$ cat config.mk
export PLATFORM = asap7
export DESIGN_NAME = key_cond
export DESIGN_NICKNAME = d
export VERILOG_FILES = /design/src/rtl/key_cond.sv
export SDC_FILE = /design/constraint.sdc
export NUM_CORES = 1
export LEC_CHECK = 0
export BUFFER_PORTS_ARGS = -buffer_cell BUFx4_ASAP7_75t_R
export CORE_UTILIZATION = 30
export CORNER = BC
export CTS_CLUSTER_DIAMETER = 30
export CTS_CLUSTER_SIZE = 12
export DETAILED_ROUTE_END_ITERATION = 8
export PLACE_DENSITY = 0.55
export SYNTH_ARGS = -nofsm -noshare
export SYNTH_HDL_FRONTEND = slang
export SYNTH_SLANG_ARGS = --single-unit
$ cat constraint.sdc
# times in ps, capacitances in fF
create_clock -name clk -period 659 [get_ports clk]
set_input_delay 65.9 -clock clk [delete_from_list [all_inputs] [get_ports clk]]
set_output_delay 65.9 -clock clk [all_outputs]
set_load 1 [all_outputs]
$ cat src/rtl/key_cond.sv
// key_cond: 2-flop synchronizer, tick-sampled debounce and press pulses for modkey/key1/key2, plus mode counter.
// Optional macro KEY_REPEAT_EN adds hold-to-auto-repeat on key1/key2.
module key_cond #(
  parameter int SAMPLE_DIV = 20000,
  parameter int DB_MS      = 20,
  parameter int HOLD_MS    = 500,
  parameter int REPEAT_MS  = 100
) (
  input  logic       clk,
  input  logic       rst,
  input  logic       modkey_n,
  input  logic       key1_n,
  input  logic       key2_n,
  output logic [1:0] mode,
  output logic       mod_pulse,
  output logic       k1_pulse,
  output logic       k2_pulse,
  output logic       k1_level,
  output logic       k2_level
);

  localparam int PW = (SAMPLE_DIV > 1) ? $clog2(SAMPLE_DIV) : 1;
  localparam int DW = (DB_MS > 1) ? $clog2(DB_MS) : 1;

  // key index: 0 = modkey, 1 = key1, 2 = key2
  logic [2:0]    raw_n;
  logic [2:0]    sync1;
  logic [2:0]    sync2;
  logic [2:0]    pressed;
  logic [2:0]    level;
  logic [2:0]    flip;
  logic [2:0]    press;
  logic [2:0]    rep_hit;
  logic [2:0]    pulse;
  logic [DW-1:0] db_cnt [3];
  logic [PW-1:0] pre_cnt;
  logic          tick;

  assign raw_n   = {key2_n, key1_n, modkey_n};
  assign pressed = ~sync2;
  assign tick    = (pre_cnt == PW'(SAMPLE_DIV - 1));

  always_ff @(posedge clk) begin
    if (rst) begin
      pre_cnt <= '0;
    end else if (tick) begin
      pre_cnt <= '0;
    end else begin
      pre_cnt <= pre_cnt + PW'(1);
    end
  end

  always_ff @(posedge clk) begin
    if (rst) begin
      sync1 <= '1;
      sync2 <= '1;
    end else begin
      sync1 <= raw_n;
      sync2 <= sync1;
    end
  end

  // flip marks the tick that completes DB_MS consecutive disagreeing samples
  always_comb begin
    flip  = '0;
    press = '0;
    for (int k = 0; k < 3; k++) begin
      flip[k]  = tick && (pressed[k] != level[k]) && (db_cnt[k] == DW'(DB_MS - 1));
      press[k] = flip[k] && !level[k];
    end
  end

  always_ff @(posedge clk) begin
    if (rst) begin
      level <= '0;
      for (int k = 0; k < 3; k++) begin
        db_cnt[k] <= '0;
      end
    end else begin
      for (int k = 0; k < 3; k++) begin
        if (tick) begin
          if (pressed[k] != level[k]) begin
            if (flip[k]) begin
              level[k]  <= ~level[k];
              db_cnt[k] <= '0;
            end else begin
              db_cnt[k] <= db_cnt[k] + DW'(1);
            end
          end else begin
            db_cnt[k] <= '0;
          end
        end
      end
    end
  end

`ifdef KEY_REPEAT_EN
  localparam int HW = $clog2(HOLD_MS + 1);

  logic [HW-1:0] hold_cnt [2:1];

  // the tick that would reach HOLD_MS emits a pulse and reloads instead
  always_comb begin
    rep_hit = '0;
    for (int k = 1; k < 3; k++) begin
      rep_hit[k] = tick && level[k] && !flip[k] && (hold_cnt[k] == HW'(HOLD_MS - 1));
    end
  end

  always_ff @(posedge clk) begin
    if (rst) begin
      for (int k = 1; k < 3; k++) begin
        hold_cnt[k] <= '0;
      end
    end else begin
      for (int k = 1; k < 3; k++) begin
        if (!level[k] || flip[k]) begin
          hold_cnt[k] <= '0;
        end else if (tick) begin
          if (hold_cnt[k] == HW'(HOLD_MS - 1)) begin
            hold_cnt[k] <= HW'(HOLD_MS - REPEAT_MS);
          end else begin
            hold_cnt[k] <= hold_cnt[k] + HW'(1);
          end
        end
      end
    end
  end
`else
  assign rep_hit = '0;

  // repeat timing has no effect in this build
  logic unused_repeat_cfg;
  assign unused_repeat_cfg = ^{HOLD_MS, REPEAT_MS};
`endif

  always_ff @(posedge clk) begin
    if (rst) begin
      pulse <= '0;
    end else begin
      pulse <= press | rep_hit;
    end
  end

  always_ff @(posedge clk) begin
    if (rst) begin
      mode <= 2'b00;
    end else if (press[0]) begin
      mode <= mode + 2'd1;
    end
  end

  assign mod_pulse = pulse[0];
  assign k1_pulse  = pulse[1];
  assign k2_pulse  = pulse[2];
  assign k1_level  = level[1];
  assign k2_level  = level[2];

endmodule
# Word level (Yosys, flattened, before mapping)
# Memory sizes are Yosys's and may differ from the RTL's.
# Cells that the tools add are included.
# W data, S select, Z words.
dict set report op_classes {
  reduce_logical 16
  addsub 5
  eq_ne 7
  muxes 53
  bitwise_logic 13
}
# operator count
set ops {}
lappend ops {{$mux W5} 9}
lappend ops {{$mux W1} 44}
lappend ops {{$add A15 B1 Y15 const B} 1}
lappend ops {{$add A5 B1 Y5 const B} 3}
lappend ops {{$eq A15 B15 Y1 const B} 1}
lappend ops {{$eq A5 B5 Y1 const B} 3}
lappend ops {{$logic_and A1 B1 Y1} 9}
lappend ops {{$or A1 B1 Y1} 9}
lappend ops {{$reduce_and A3 Y1} 3}
lappend ops {{$logic_not A1 Y1} 3}
lappend ops {{$ne A1 B1 Y1} 3}
lappend ops {{$not A1 Y1} 3}
lappend ops {{$not A3 Y3} 1}
lappend ops {{$add A2 B1 Y2 const B} 1}
lappend ops {{$reduce_or A2 Y1} 1}
dict set report totals {
  register_bits 29
  mem_bits_rw 15
  mem_count 1
  out_inout_bits 7
}
# name words word_bits read_ports rd_clocked_by_memory_dff write_ports line
set memory_table {}
lappend memory_table {db_cnt 3 5 3 0 3 35} ;# logic [DW-1:0] db_cnt [3];

# Logic depth before layout (Yosys ltp)
# Gate-level depths: netlist of run 1.
dict set report depth {
  word_depth 12
  ltp_mapped 6
}

# Worst setup path after synthesis of run 1
# Ideal clock, no wire load.
dict set report synth_path {
  path_kind {flip-flop to flip-flop}
  start {register pre_cnt[0]}
  end {register mode[1]}
  stages_incl_launch_ff 6
  setup_slack_ps 424.0
  setup_time_ps 14.4
  required_ps 644.6
  arrival_time_ps 220.6
  n_path_buf 0
  path_cell_list {DFFHQNx1 OR5x2 OR5x2 OR5x2 OR3x1 AOI21x1}
}
dict set report synth_between {
  elab_chain_len 4
}
# item line
set synth_lines {}
lappend synth_lines {{start, declared} 36} ;# logic [PW-1:0] pre_cnt;
lappend synth_lines {{start signal, assigned} 49} ;# pre_cnt <= pre_cnt + PW'(1);
lappend synth_lines {{$eq A15 B15 Y1} 41} ;# assign tick = (pre_cnt == PW'(SAMPLE_DIV - 1));
lappend synth_lines {{$logic_and A1 B1 Y1 (2 in series)} 68} ;# flip[k] = tick && (pressed[k] != level[k]) && (db_cnt[k] == DW'(DB_MS - 1));
lappend synth_lines {{$logic_and A1 B1 Y1} 69} ;# press[k] = flip[k] && !level[k];
lappend synth_lines {{end signal, assigned} 149} ;# mode <= mode + 2'd1;
lappend synth_lines {{end, declared} 14} ;# output logic [1:0] mode,
# Every way passes these cells.
# A chain may end at the register's enable or synchronous reset.

# Worst setup path after layout of run 1
# Ends and elaborated chain as after synthesis.

==> qor.yml, run 1 <==
period_needed_ps: 246.9
worstPathRequired_ps: 690
setup_ws_ps: 412.1
ys.flop_type: "DFFHQNx1"
critPathMaxFanout: 7
rsz0062_at_grt: "no"
grt_max_degree: 15
place_area_sq_um: 32.34
grt_remaining_overflow: 0
max_freq_ghz: 4.050
hp-class: "flop to flop"
coreArea_sq_um: 96.05
synth.distinct_cells: 28
maxCapViolCount: 0
crit_top_cell: "OR5x2"
power_density_nw_per_um2: 5334
synthTopCellsByArea: "DFFHQNx1 (43%), NAND2x1 (6.2%), OAI21x1 (5.1%), AO21x1 (4.1%), OR4x1 (3.8%)"
preCtsSetupSlack_ps: 409.7
outcome: "finished clean"
m2_length_um: 213
fin_total_pwr_mw: 0.1778
endpoint_kind: "flop"
cpMaxStageDelayCell: "DFFHQNx1"
finalHoldWorstSlack_ps: 31.59
setup_violations: 0
cts_buffers: 5
cts_buffer_depth: 2
r2r_setup_slack_ps: 412
syn_to_final_growth_pct: 12.50
synth_warnings: 1
drive_gt1_share_pct: 22.88
crit_type: "flop to flop"
min_period_over_period_pct: 37.47
synth_fp_nets: 229
insertedDiodeCount: 0
place.gp.congestion: 0.5050
synth-seq-cells: 44
cts-root-buf: "BUFx2"
hold_buffers: 0
drt_wl_total_um: 467
cp-start-kind: "flop"
drt_pre_antenna_iters: 2
finalMaxSlewViolations: 0
cts_resized: 0
cts.sinks: 44
vdd.ir_drop.worst_mv: 1.855
reg2reg_depth: 5
finalHoldViolations: 0
ioPinCount: 12
stdcell_count: 308
die_h_um: 11.94
cts_setup_buffers: 0
synthArstFlopShare_pct: 0
row_count: 36
tightest_slew_ps: 116.8
min_from: "sync1[2]"
post_drt_wl_per_cell_um: 1.516
ys_seq_area_share_pct: 43.31
dpl.cell_count: 300
drcViolationCount: 0
arrival_ps: 278
start_util_pct: 30.84
synthDominantCellAreaShare_pct: 43.31
port_buffers: 11
nNetsFinal: 240
min_path_cells: 1
hold_end: "sync2[2]"
grt_pass1_vias: 1756
wl_m4_um: 27
ant_nets: 0
syn_inst: 224
vias: 1945
r2r-end: "mode[1]"
finClkSkew_ps: 4.667
die_w_um: 11.94
htreeDepth: 2
timing.slew.headroom_pct: 63.51
grt_usage_pct: 4.282
finalCoreUtilization_pct: 34.70
worstReg2RegStart: "pre_cnt[0]"
die-area_sq_um: 142.5
dr.first_iter.drc_count: 65
wl_m3_um: 217
syn_area_per_cell_sq_um: 0.1323
cts_tree: "built"
p_leak_nw: 20.09
grt_pass1_wl_um: 783
syn_area_sq_um: 29.63
design_area_sq_um: 33.33
dpl.hpwl_um: 338.8
path_cells: "OR5x2, OR5x2, OR5x2, OR3x1, AOI21x1"
clk_pin_slew_ps: 31
setup_tns_ps: 0
viasPerCell: 6.315
insertion_delay_ps: 41
critPathMaxStageDelay_ps: 54
synth_top_area_cell: "DFFHQNx1"
==> cell type report <==
type,count,area (sq um)
sequential,44,12.83
multi-input combinational,149,15.24
clock buffer,8,0.9914
tap,72,2.100
inverter,24,1.050
fill,465,62.72
timing repair buffer,11,1.123
==> cells by family after synthesis <==
| group | share of synthesized area, % |
|---|---|
| compound gates | 16.14 |
| flops | 43.31 |
| buf+inv | 5.266 |
| simple gates | 31.45 |
| xor+xnor | 3.839 |
==> worst max path at each step <==
stage | from | depth (start not counted) | to
finish | pre_cnt[0] | 5 | mode[1]
global route | pre_cnt[0] | 5 | db_cnt[0][0]
CTS | pre_cnt[0] | 5 | mode[1]
detailed placement | rst | 5 | db_cnt[1][1]
global placement | rst | 5 | db_cnt[1][1]
floorplan | pre_cnt[0] | 5 | mode[1]
==> metal layers <==
layer / track usage [%] / share of wire (%) / up-vias
M2: 10.53 / 46 / 1068
M4: 1.467 / 5.8 / 10
M7: 0 / 0 / -
M5: 1.132 / 1.9 / 0
M6: 0 / 0 / 0
M3: 7.892 / 46 / 68
M1: - / - / 799
==> Yosys cell counts (3+ instances only) <==
cell type and n:
AND2x2 8, AND3x1 12, AND4x1 3, AO21x1 14, AOI21x1 4, BUFx2 7
DFFHQNx1 44, INVx1 24, NAND2x1 21, NOR2x1 12, OA21x2 7, OAI21x1 13
OAI22x1 3, OR2x2 8, OR3x1 8, OR4x1 11, OR5x1 7, OR5x2 3
XOR2x2 4
==> critical path, delay by kind of cell (launching register included) <==
kind / cells / cell delay (ps)
AND/OR/NAND/NOR: 4 / 172
flip-flops: 1 / 54
AO/OA/AOI/OAI: 1 / 9
==> cells in the final DEF, fill, tap and decap left out, drive strengths merged, types with 2 or more instances in the layout <==
cell    netlist  final
DFFHQN       44     44
INV          24     24
NAND2        21     21
BUF           7     19
AO21         14     14
OAI21        13     13
NOR2         12     12
AND3         12     12
OR4          12     12
OR5          10     10
OR3           9      9
OR2           8      8
AND2          8      8
OA21          7      7
XOR2          4      4
AOI21         4      4
OAI22         3      3
AND4          3      3
XNOR2         3      3
AND5          2      2
==> flip-flops by register name (all words and copies together) (netlist names) <==
| register | flops |
|---|---|
| mode | 2 |
| pre_cnt | 15 |
| db_cnt | 15 |
| pulse | 3 |
| sync1 | 3 |
| sync2 | 3 |
| level | 3 |
==> report_power, final <==
group | total [mW] | leakage, nW | switching (mW) | internal, mW
registers | 0.102 | 7.07 | 0.00129 | 0.101
logic | 0.00599 | 12.2 | 0.00333 | 0.00264
clock network | 0.0693 | 0.805 | 0.0333 | 0.0360
total | 0.178 | 20.1 | 0.0379 | 0.140
No activity file was read; power rests on OpenSTA's default activity.
==> run 2, diff against run 1 <==
--- a/config.mk
+++ b/config.mk
@@ -11,7 +11,7 @@
 export CTS_CLUSTER_DIAMETER = 30
 export CTS_CLUSTER_SIZE = 12
 export DETAILED_ROUTE_END_ITERATION = 8
-export PLACE_DENSITY = 0.55
+export PLACE_DENSITY = 0.57
 export SYNTH_ARGS = -nofsm -noshare
 export SYNTH_HDL_FRONTEND = slang
 export SYNTH_SLANG_ARGS = --single-unit
==> constraint.sdc (replaced) <==
# times in ps, capacitances in fF
create_clock -name clk -period 207 [get_ports clk]
set_input_delay 20.7 -clock clk [delete_from_list [all_inputs] [get_ports clk]]
set_output_delay 20.7 -clock clk [all_outputs]
set_load 1 [all_outputs]
==> qor.yml, run 2 (synthesis results as in run 1) <==
outcome: "finished, violations left"
violations: "setup timing"
drcViolationCount: 0
syn_to_final_growth_pct: 22.93
rsz0062_at_grt: "yes"
tightest_slew_ps: 47.36
period_needed_ps: 208.7
drt_wl_total_um: 482
biggestRegsByFlops: "db_cnt x15, pre_cnt x15"
cp.buffers_inverters: 0
grt_remaining_overflow: 0
drive_gt1_share_pct: 32.96
layout_commonest_cell: "DFFHQNx1"
power_density_nw_per_um2: 16440
post_drt_wl_per_cell_um: 1.422
m2_length_um: 218
fin_total_pwr_mw: 0.5988
grt_pass1_vias: 1858
critPathMaxFanout: 5
htreeDepth: 2
timing.slew.headroom_pct: 85.20
stdcell_count: 339
cts_tree: "built"
path_cells: "OR5x2, OR5x2, OR5x2, OR3x1, AOI21x1"
switching_share_pct: 21.43
p_leak_nw: 24.44
cts.sinks: 44
vias: 2012
path_delay_family: "simple AND/OR/NAND/NOR gates"
max_freq_ghz: 4.792
crit_top_cell: "OR5x2"
row_count: 36
cpMaxStageDelayCell: "OR5x2"
drt_pre_antenna_iters: 3
finClkSkew_ps: 3.937
nNetsFinal: 271
die_w_um: 11.94
clkPwrFrac_pct: 40.9
seqPwrFrac_pct: 54.2
die-area_sq_um: 142.5
setup_ws_ps: -1.669
cts_buffers: 5
die_h_um: 11.94
insertedDiodeCount: 0
viasPerCell: 5.935
pwr-share-comb_pct: 4.9
grt_max_degree: 15
power.internal_mw: 0.4705
dr.first_iter.drc_count: 18
clk_pin_slew_ps: 32
final_cell_mix: "DFFHQNx1 (43), INVx1 (24), BUFx3 (23)"
maxCapViolCount: 0
finalHoldViolations: 0
port_buffers: 11
finalMaxSlewViolations: 0
dpl.hpwl_um: 358.6
setup_violations: 1
ioPinCount: 12
coreArea_sq_um: 96.05
place.gp.congestion: 0.5008
crit_type: "flop to flop"
fill_cells: 467
hp-class: "input pin to flop"
setup_tns_ps: -1.669
vdd.ir_drop.worst_mv: 4.416
endpoint_kind: "flop"
worstPathRequired_ps: 240
wl_m3_um: 224
p_switching_mw: 0.1283
wl_m4_um: 27
cts_buffer_depth: 2
cts-root-buf: "BUFx2"
arrival_ps: 241
ant_nets: 0
insertion_delay_ps: 41
start_util_pct: 30.84
min_period_over_period_pct: 100.8
grt_pass1_wl_um: 823
grt_usage_pct: 4.517
dpl.cell_count: 325
critPathMaxStageDelay_ps: 43
cp-start-kind: "flop"
==> run 2: cell count changes in the layout (fill, tap and decap cells not counted), sizes merged <==
cell and delta:
BUF +30, INV +1
==> run 2: per-stage QoR <==
stage               utilization [%]  instance area [sq um]  hold WS (ps)  worst slack [ps]
finish                        37.92                  36.42         3.185            -1.669
global route                  37.92                  36.42        0.8639            -8.147
CTS                           37.66                  36.17         2.197            -3.138
detailed placement            36.20                  34.77         31.09            -7.103
global placement              36.20                  34.77         30.86            -5.728
floorplan                         -                  29.71         25.25            -26.20
==> run 2: path summary, 6_finish.rpt <==
kind                                  from        to  slack [ps]  cells past startpoint
worst max register to register  pre_cnt[1]   mode[1]          -2                      5
worst max-delay path            pre_cnt[1]   mode[1]          -2                      5
worst min-delay path                   rst  sync1[2]           3                      2
worst min register to register    sync1[1]  sync2[1]          31                      1
==> run 2: repair_timing <==
| action | in CTS | in global routing |
|---|---|---|
| setup buffers | 0 | 2 |
| endpoints found under the setup margin | 4 | 4 |
| gates resized for setup | 0 | 2 |
| pin swaps | 5 | 1 |
| hold endpoints to repair | 6 | 0 |
| hold buffers | 4 | 0 |
==> run 2: power groups by stage <==
stage	Clock (mW)	Combinational, mW	Sequential (mW)
finish	0.245	0.0296	0.324
global route	0.257	0.0310	0.325
CTS	0.249	0.0298	0.325
detailed placement	0	0.0279	0.337
global placement	0	0.0279	0.337
floorplan	0	0.0165	0.339
==> run 2: area by class of cell <==
| cell class | count | area (sq um) | area share, % |
|---|---|---|---|
| clock buffers | 7 | 1.035 | 2.842 |
| inverters | 24 | 1.050 | 2.882 |
| multi-input cells | 149 | 15.31 | 42.03 |
| well taps | 72 | 2.100 | 5.765 |
| clock inverters | 1 | 0.07290 | 0.2002 |
| flip-flops and latches | 44 | 12.85 | 35.27 |
| repair buffers | 42 | 4.010 | 11.01 |
==> run 2: layer usage <==
metal  vias up  part of all wire, %  global-route usage, %
M3          65                   46                  8.444
M5           0                  2.3                  1.459
M2        1073                   45                  10.81
M4          14                  5.6                  1.438
M1         860                    -                      -
M7           -                    0                      0
M6           0                    0                      0
==> run 3, diff against run 2 <==
--- a/config.mk
+++ b/config.mk
@@ -6,12 +6,14 @@
 export NUM_CORES = 1
 export LEC_CHECK = 0
 export BUFFER_PORTS_ARGS = -buffer_cell BUFx4_ASAP7_75t_R
-export CORE_UTILIZATION = 30
+export CORE_UTILIZATION = 54
 export CORNER = BC
 export CTS_CLUSTER_DIAMETER = 30
 export CTS_CLUSTER_SIZE = 12
 export DETAILED_ROUTE_END_ITERATION = 8
-export PLACE_DENSITY = 0.57
+export HOLD_SLACK_MARGIN = 12.0
+export MAX_ROUTING_LAYER = M5
+export PLACE_DENSITY = 0.85
 export SYNTH_ARGS = -nofsm -noshare
 export SYNTH_HDL_FRONTEND = slang
 export SYNTH_SLANG_ARGS = --single-unit
==> qor.yml, run 3 (synthesis results as in run 1) <==
ant_nets: 0
cts-root-buf: "BUFx2"
maxCapViolCount: 0
setup_tns_ps: 0
die-area_sq_um: 88.49
drcViolationCount: 0
finalHoldViolations: 0
die_w_um: 9.407
rsz0062_at_grt: "yes"
min_path_cells: 3
coreArea_sq_um: 53.54
start_util_pct: 55.34
timing.slew.headroom_pct: 84.91
p_leak_nw: 24.08
min_from: "rst"
place.gp.congestion: 0.5569
vdd.ir_drop.worst_mv: 4.325
path_delay_family: "simple AND/OR/NAND/NOR gates"
drt_pre_antenna_iters: 4
grt_pass1_wl_um: 813
cts_setup_buffers: 0
ioPinCount: 12
power_density_nw_per_um2: 14980
worst-path-stages: 6
cpMaxStageDelayCell: "DFFHQNx2"
grt_usage_pct: 9.278
grt_max_degree: 14
period_needed_ps: 206.4
design_area_sq_um: 35.75
drive_gt1_share_pct: 33.21
nNetsFinal: 275
critPathMaxFanout: 4
cp-start-kind: "flop"
syn_to_final_growth_pct: 20.67
min_period_over_period_pct: 99.73
outcome: "finished clean"
critPathMaxStageDelay_ps: 46
worstPathRequired_ps: 237
worstReg2RegStart: "pre_cnt[0]"
hp-class: "input pin to flop"
cts.sinks: 44
viasPerCell: 6.203
htreeDepth: 2
post_drt_wl_per_cell_um: 1.449
finClkSkew_ps: 4.242
cts_buffer_depth: 2
path_cells: "OR5x2, OR5x2, BUFx6f, OR5x1, AO21x1, OAI21x1"
fin_total_pwr_mw: 0.5356
dr.first_iter.drc_count: 27
dpl.hpwl_um: 357.6
grt_pass1_vias: 1960
endpoint_kind: "flop"
cts_tree: "built"
cts_resized: 0
r2r_setup_slack_ps: 0.6
hold_end: "sync1[0]"
r2r-end: "db_cnt[1][1]"
arrival_ps: 236
insertedDiodeCount: 0
biggestRegsByFlops: "db_cnt x15, pre_cnt x15"
finalCoreUtilization_pct: 66.78
drt_wl_total_um: 471
insertion_delay_ps: 41
setup_violations: 0
layout_commonest_cell: "DFFHQNx1"
place_area_sq_um: 34.42
port_buffers: 11
vias: 2016
final_cell_mix: "DFFHQNx1 (43), INVx1 (24), BUFx3 (23)"
finalMaxSlewViolations: 0
max_freq_ghz: 4.844
tightest_slew_ps: 48.29
grt_remaining_overflow: 0
cp.buffers_inverters: 1
clk_pin_slew_ps: 30
crit_type: "flop to flop"
die_h_um: 9.407
reg2reg_depth: 6
crit_top_cell: "OR5x2"
cts_buffers: 5
row_count: 27
==> run 3: worst reg2reg max path, delay by kind of cell, from the launching register on <==
kind,cells,stage delay [ps]
simple gates,3,108
flops,1,46
compound gates,2,26
buf+inv,1,16
==> run 3: worst max-delay path by stage <==
stage / start / end / slack (ps)
final: pre_cnt[0] / db_cnt[1][1] / 0.6
after global routing: pre_cnt[0] / db_cnt[1][1] / -4
after CTS: pre_cnt[0] / pre_cnt[14] / 0.9
after detailed placement: pre_cnt[0] / mode[1] / -3
after global placement: pre_cnt[0] / db_cnt[2][1] / -2
after floorplan: pre_cnt[0] / mode[1] / -26
==> run 3: timing repair <==
action / 4_1_cts / 5_1_grt
endpoints found under the hold margin: 6 / 0
setup endpoints to repair: 5 / 5
hold buffers: 8 / 0
pin swaps: 5 / 3
==> run 3: area by class of cell <==
class                           count  area (sq um)
Timing Repair Buffer               46         4.301
Clock buffer                        8        0.7436
Tap cell                           54         1.575
Inverter                           24         1.050
Fill cell                         252         17.79
Multi-Input combinational cell    149         15.24
Sequential cell                    44         12.85
==> run 3: through the flow <==
step                setup slack (ps)  hold slack, ps  instances
finish                        0.5640           18.30        325
global route                  -3.578           16.98        325
CTS                           0.9465           17.61        325
detailed placement            -3.208           30.84        309
global placement              -2.488           30.47        309
floorplan                     -26.20           25.25        224
==> run 3: routing by layer <==
metal	vias up	track usage [%]	wire length [um]
M1	869	-	-
M2	1068	15.40	198
M3	69	14.81	233
M4	10	2.282	29
M5	0	1.996	9
M6	0	-	0
M7	-	-	0
==> run 3: power breakdown <==
part,internal (mW),switching [mW],total (mW)
logic,0.0166,0.0146,0.0312
registers,0.322,0.00218,0.324
clock network,0.0777,0.102,0.180
